### src/rtl/dmem_subword.sv
// Byte-addressed RV32 data memory with sub-word loads/stores, sign/zero
// extension, misalignment rejection, one-cycle req/done handshake and an
// optional sequential zero-clear of every word after reset.
module dmem_subword #(
  parameter int ADDR_W         = 8,
  parameter bit CLEAR_ON_RESET = 1'b1
) (
  input  logic              clk_dm,
  input  logic              rst_dm,
  input  logic              mem_req,
  output logic              mem_ready,
  input  logic              mem_we,
  input  logic [1:0]        mem_size,
  input  logic              mem_unsigned,
  input  logic [ADDR_W-1:0] dm_addr,
  input  logic [31:0]       mw_data,
  output logic [31:0]       m_r_data,
  output logic              mem_done,
  output logic              mem_err
);

  localparam int IDX_W = ADDR_W - 2;
  localparam int DEPTH = 2 ** IDX_W;

  typedef enum logic [0:0] {ST_CLEAR = 1'b0, ST_IDLE = 1'b1} state_t;

  state_t            state_reg, state_next;
  logic [IDX_W-1:0]  clr_ptr_reg;
  logic              clear_active;

  logic              accept;
  logic              misaligned;
  logic [IDX_W-1:0]  acc_idx;
  logic [IDX_W-1:0]  wr_idx;
  logic [3:0]        wr_en;
  logic [31:0]       wr_data;
  logic [3:0]        store_be;
  logic [31:0]       store_data;
  logic [31:0]       rd_word;
  logic [31:0]       rd_shift;
  logic [31:0]       load_data;

  logic [31:0]       m_r_data_reg;
  logic              mem_done_reg;
  logic              mem_err_reg;

  // State register: reset always lands in CLEAR
  always_ff @(posedge clk_dm) begin
    if (rst_dm) state_reg <= ST_CLEAR;
    else        state_reg <= state_next;
  end

  // Next state: leave CLEAR after the last word is zeroed (or at once when clearing is off)
  always_comb begin
    state_next = state_reg;
    case (state_reg)
      ST_CLEAR: begin
        if (!CLEAR_ON_RESET || (clr_ptr_reg == IDX_W'(DEPTH - 1)))
          state_next = ST_IDLE;
      end
      default: state_next = ST_IDLE;
    endcase
  end

  // FSM outputs: ready only when idle, clear writes only in CLEAR
  always_comb begin
    mem_ready    = (state_reg == ST_IDLE);
    clear_active = (state_reg == ST_CLEAR) && CLEAR_ON_RESET;
  end

  // Clear pointer walks every word once, held at zero during reset
  always_ff @(posedge clk_dm) begin
    if (rst_dm)            clr_ptr_reg <= '0;
    else if (clear_active) clr_ptr_reg <= clr_ptr_reg + 1'b1;
  end

  assign accept  = mem_req && mem_ready && !rst_dm;
  assign acc_idx = dm_addr[ADDR_W-1:2];

  // Access decode: alignment legality and store lane placement
  always_comb begin
    misaligned = 1'b0;
    store_be   = 4'b0000;
    store_data = mw_data;
    case (mem_size)
      2'b00: begin
        store_be   = 4'b0001 << dm_addr[1:0];
        store_data = {4{mw_data[7:0]}};
      end
      2'b01: begin
        misaligned = dm_addr[0];
        store_be   = dm_addr[1] ? 4'b1100 : 4'b0011;
        store_data = {2{mw_data[15:0]}};
      end
      2'b10: begin
        misaligned = (dm_addr[1:0] != 2'b00);
        store_be   = 4'b1111;
      end
      default: misaligned = 1'b1;
    endcase
  end

  // Write port mux: clear sweep or an accepted legal store, never during reset
  always_comb begin
    wr_en   = 4'b0000;
    wr_idx  = acc_idx;
    wr_data = store_data;
    if (!rst_dm && clear_active) begin
      wr_en   = 4'b1111;
      wr_idx  = clr_ptr_reg;
      wr_data = '0;
    end else if (accept && mem_we && !misaligned) begin
      wr_en = store_be;
    end
  end

  // One byte-wide array per lane so each lane has its own write enable
  generate
    for (genvar gi = 0; gi < 4; gi++) begin : g_lane
      logic [7:0] lane_mem [DEPTH];

      // Lane write
      always_ff @(posedge clk_dm) begin
        if (wr_en[gi]) lane_mem[wr_idx] <= wr_data[gi*8 +: 8];
      end

      assign rd_word[gi*8 +: 8] = lane_mem[acc_idx];
    end
  endgenerate

  // Load alignment and extension
  always_comb begin
    rd_shift  = rd_word >> {dm_addr[1:0], 3'b000};
    load_data = rd_word;
    case (mem_size)
      2'b00:   load_data = {{24{!mem_unsigned && rd_shift[7]}},  rd_shift[7:0]};
      2'b01:   load_data = {{16{!mem_unsigned && rd_shift[15]}}, rd_shift[15:0]};
      default: load_data = rd_word;
    endcase
  end

  // Response registers: done/err pulse one cycle after accept, data held across stores
  always_ff @(posedge clk_dm) begin
    if (rst_dm) begin
      m_r_data_reg <= '0;
      mem_done_reg <= 1'b0;
      mem_err_reg  <= 1'b0;
    end else begin
      mem_done_reg <= accept;
      mem_err_reg  <= accept && misaligned;
      if (accept) begin
        if (misaligned)   m_r_data_reg <= '0;
        else if (!mem_we) m_r_data_reg <= load_data;
      end
    end
  end

  assign m_r_data = m_r_data_reg;
  assign mem_done = mem_done_reg;
  assign mem_err  = mem_err_reg;

endmodule

### config.mk
export PLATFORM = ihp-sg13g2
export DESIGN_NAME = dmem_subword
export DESIGN_NICKNAME = d
export VERILOG_FILES = /design/src/rtl/dmem_subword.sv
export SDC_FILE = /design/constraint.sdc
export NUM_CORES = 2
export LEC_CHECK = 0
export BUFFER_PORTS_ARGS = -buffer_cell sg13g2_buf_2
export CAP_MARGIN = 20
export CORE_MARGIN = 20
export CORE_UTILIZATION = 50
export DETAILED_ROUTE_END_ITERATION = 10
export GPL_TIMING_DRIVEN = 0
export PLACE_DENSITY = 0.68
export SLEW_MARGIN = 5
export SYNTH_ARGS = -nofsm -noshare
export SYNTH_HDL_FRONTEND = slang
export SYNTH_SLANG_ARGS = --single-unit
### constraint.sdc
create_clock -name clk_dm -period 1.8 [get_ports clk_dm]
set_input_delay 0.09 -clock clk_dm [delete_from_list [all_inputs] [get_ports clk_dm]]
set_output_delay 0.09 -clock clk_dm [all_outputs]
set_load 0.01 [all_outputs]
==> flow_metrics.env <==
export IMPL_finalClockSkew_ns=0.0143
export IMPL_drv_fanout=2
export IMPL_avgSynthCellArea_um2=28.1
export IMPL_syn_inst=6639
export IMPL_place_area_mm2=0.206
export IMPL_cp_max_fo=8
export IMPL_die_w_um=650
export IMPL_critPathSlowestCell="nand2_1"
export IMPL_synthesis_area_mm2=0.186
export IMPL_ctsLongestPathBuffers=4
export IMPL_fmax_mhz=418
export IMPL_area_growth_pct=28.7
export IMPL_synth_top_cell_by_area="dfrbpq_1"
export IMPL_timing_hold_ws_ns=0.166
export IMPL_clk_pin_slew_ns=0.03
export IMPL_ant_nets=0
export IMPL_cp_end_kind="flip-flop"
export IMPL_maxSlewHeadroom=0.734
export IMPL_violations="max-fanout violations, negative setup slack"
export IMPL_path_common_cell="buf_16"
export IMPL_synthTopCellsByArea="dfrbpq_1 55%, mux2_1 21%, mux4_1 12%"
export IMPL_synthTopCellsByCount="2158 x mux2_1, 2089 x dfrbpq_1, 578 x mux4_1"
export IMPL_crit_type="primary input to flip-flop"
export IMPL_nFillCells=15500
export IMPL_track_usage=0.176
export IMPL_grt_overflow_total=0
export IMPL_antenna_found_initial=18
export IMPL_die_h_um=650
export IMPL_worst_slew_pin_slew_ns=0.668
export IMPL_wl_mm=605
export IMPL_status="finished, violations left"
export IMPL_grt_max_degree=17
export IMPL_post_drt_wl_per_cell_um=59.4
export IMPL_drcViolationCount=0
export IMPL_ys_ff_latch=2089
export IMPL_grt_first_pass_wirelength_mm=771
export IMPL_final_cell_area_mm2=0.240
export IMPL_root_buffer="buf_16"
export IMPL_min_period_ns=2.39
export IMPL_p_leak_nw=10400
export IMPL_ys_types=44
export IMPL_metal2_usage=0.373
export IMPL_dpl_hpwl_mm=458
export IMPL_final_hold_viol_count=0
export IMPL_yosysWarningCount=1
export IMPL_peakVddDrop_uv=13800
export IMPL_fin_setup_tns_ns=-322.78
export IMPL_synth_top_area_frac=0.549
export IMPL_start_kind="primary input"
export IMPL_worstPathRequired_ns=2.15
export IMPL_fin_nets=10200
export IMPL_core_area_mm2=0.369
export IMPL_cts_made_buffers=343
export IMPL_clkLatencyLatePin_ns=0.47
export IMPL_ios=82
export IMPL_vias_per_cell=6.86
export IMPL_drtPass1Iterations=5
export IMPL_cts_sinks=2089
export IMPL_p_total_mw=125
export IMPL_h_tree_depth=6
export IMPL_drt_iter0_markers=6179
export IMPL_vias=69800
export IMPL_grt_busiest_layer="Metal2"
export IMPL_taps=0
export IMPL_rsz0062_at_grt="true"
export IMPL_cp_arrival_ns=2.74
export IMPL_maxCapViolCount=0
export IMPL_die_area_mm2=0.423
export IMPL_port_buffers=63
export IMPL_start_util=0.505
export IMPL_cts_tree="built"
export IMPL_power_density_mw_per_mm2=521
export IMPL_globalplace_congestion=0.577
export IMPL_largest_reg_flops=2048
export IMPL_setup_ws_ns=-0.593
export IMPL_crit_chain="buf_16, buf_2, buf_8, buf_1, nand2_1, nor2_1, nor4_2, a22oi_1, nand2b_1, o21ai_1, o21ai_1, buf_4, buf_16, buf_16, nand3_1, nor2b_1"
export IMPL_rows=160
export IMPL_hp_class="primary input to flip-flop"
export IMPL_grt_util_metal4=0.0350
export IMPL_ys_seq_area_frac=0.549
export IMPL_yosys_cell_count_top_type="mux2_1"
export IMPL_layout_drive_gt1_share=0.199
export IMPL_synth_flop_cell="dfrbpq_1"
export IMPL_grt_pass1_vias=68000
export IMPL_fin_crit_sh=1.33
export IMPL_final_setup_viol_count=1987
export IMPL_final_max_slew_viol_count=0
export IMPL_slowest_delay_ns=0.45
export IMPL_gr_usage_metal3=0.297
-- report_power, final --
part / switching (mW) / internal [mW]
logic: 5.39 / 5.97
registers: 1.26 / 67.7
clock network: 15.4 / 29.3
-- critical path: cells and delay by family --
| family | cells | cell delay [ns] |
|---|---|---|
| AND/OR/NAND/NOR | 6 | 1.17 |
| buffers and inverters | 7 | 0.90 |
| AO/OA/AOI/OAI | 3 | 0.58 |
-- placed cells by master, fill, tap and decap left out, types with 78 or more instances in the layout --
cell type,netlist,routed
tiehi,1,2089
buf_4,162,195
mux4_1,578,578
nor2_2,68,79
buf_1,244,552
buf_8,290,539
nand2_1,161,141
nor2b_2,26,144
buf_16,37,615
o21ai_1,81,81
dfrbpq_1,2089,2088
buf_2,48,287
mux2_1,2158,2152
nor2b_1,196,78
-- through the flow --
step | cells | setup WS [ns] | utilization
finish | 10200 | -0.593 | 0.650
global route | 10200 | -0.366 | 0.650
detailed placement | 9259 | -5.33 | 0.558
global placement | 8790 | -1.15 | 0.548
CTS | 9932 | -0.421 | 0.630
floorplan | 8727 | 0.191 | -
-- cell type report --
class                      instances  area [µm²]  area share
clock buffer                     362       16400      0.0685
inverter                          16         123    0.000515
buffer                           758       15800      0.0657
antenna                            7        38.1    0.000159
sequential                      2089      102000       0.427
clock inverter                     1        5.44   0.0000227
multi-input combinational       3749       71600       0.298
timing repair buffer            1098       18400      0.0766
tie                             2089       15200      0.0632
-- timing repair --
action | 4_1_cts | 5_1_grt
setup buffers | 283 | 266
resized for setup | 903 | 624
pin swaps | 90 | 108
endpoints found under the hold margin | 49 | 2
hold buffers | 28 | 2
endpoints found under the setup margin | 2080 | 2080
-- final timing paths --
kind | from | endpoint | slack, ns | cells after the start
setup / recovery | dm_addr[2] | m_r_data[15] | -0.59 | 16
setup reg to reg | g_lane[1].lane_mem[50][7] | m_r_data[23] | -0.36 | 13
hold / removal | mw_data[24] | g_lane[3].lane_mem[55][0] | 0.17 | 6
hold reg to reg | g_lane[1].lane_mem[51][0] | g_lane[1].lane_mem[51][0] | 0.31 | 1
-- per-layer routing --
| layer | wire [µm] | vias to the layer above |
|---|---|---|
| Metal5 | 10000 | - |
| Metal4 | 51200 | 366 |
| Metal3 | 276000 | 3398 |
| Metal2 | 268000 | 34500 |
| Metal1 | - | 31500 |
-- cells by family (layout without fill, tap and decap cells) --
kind of cell / count (synthesis) / count (layout) / synth area share
other: 1 / 2096 / 0.0000390
XOR/XNOR: 6 / 6 / 0.000467
multiplexers: 2737 / 2737 / 0.328
buffers and inverters: 800 / 2235 / 0.0710
AND/OR/NAND/NOR: 756 / 756 / 0.0369
AO/OA/AOI/OAI: 250 / 250 / 0.0138
flip-flops: 2089 / 2089 / 0.549
Power figures use the tool's default switching activity.
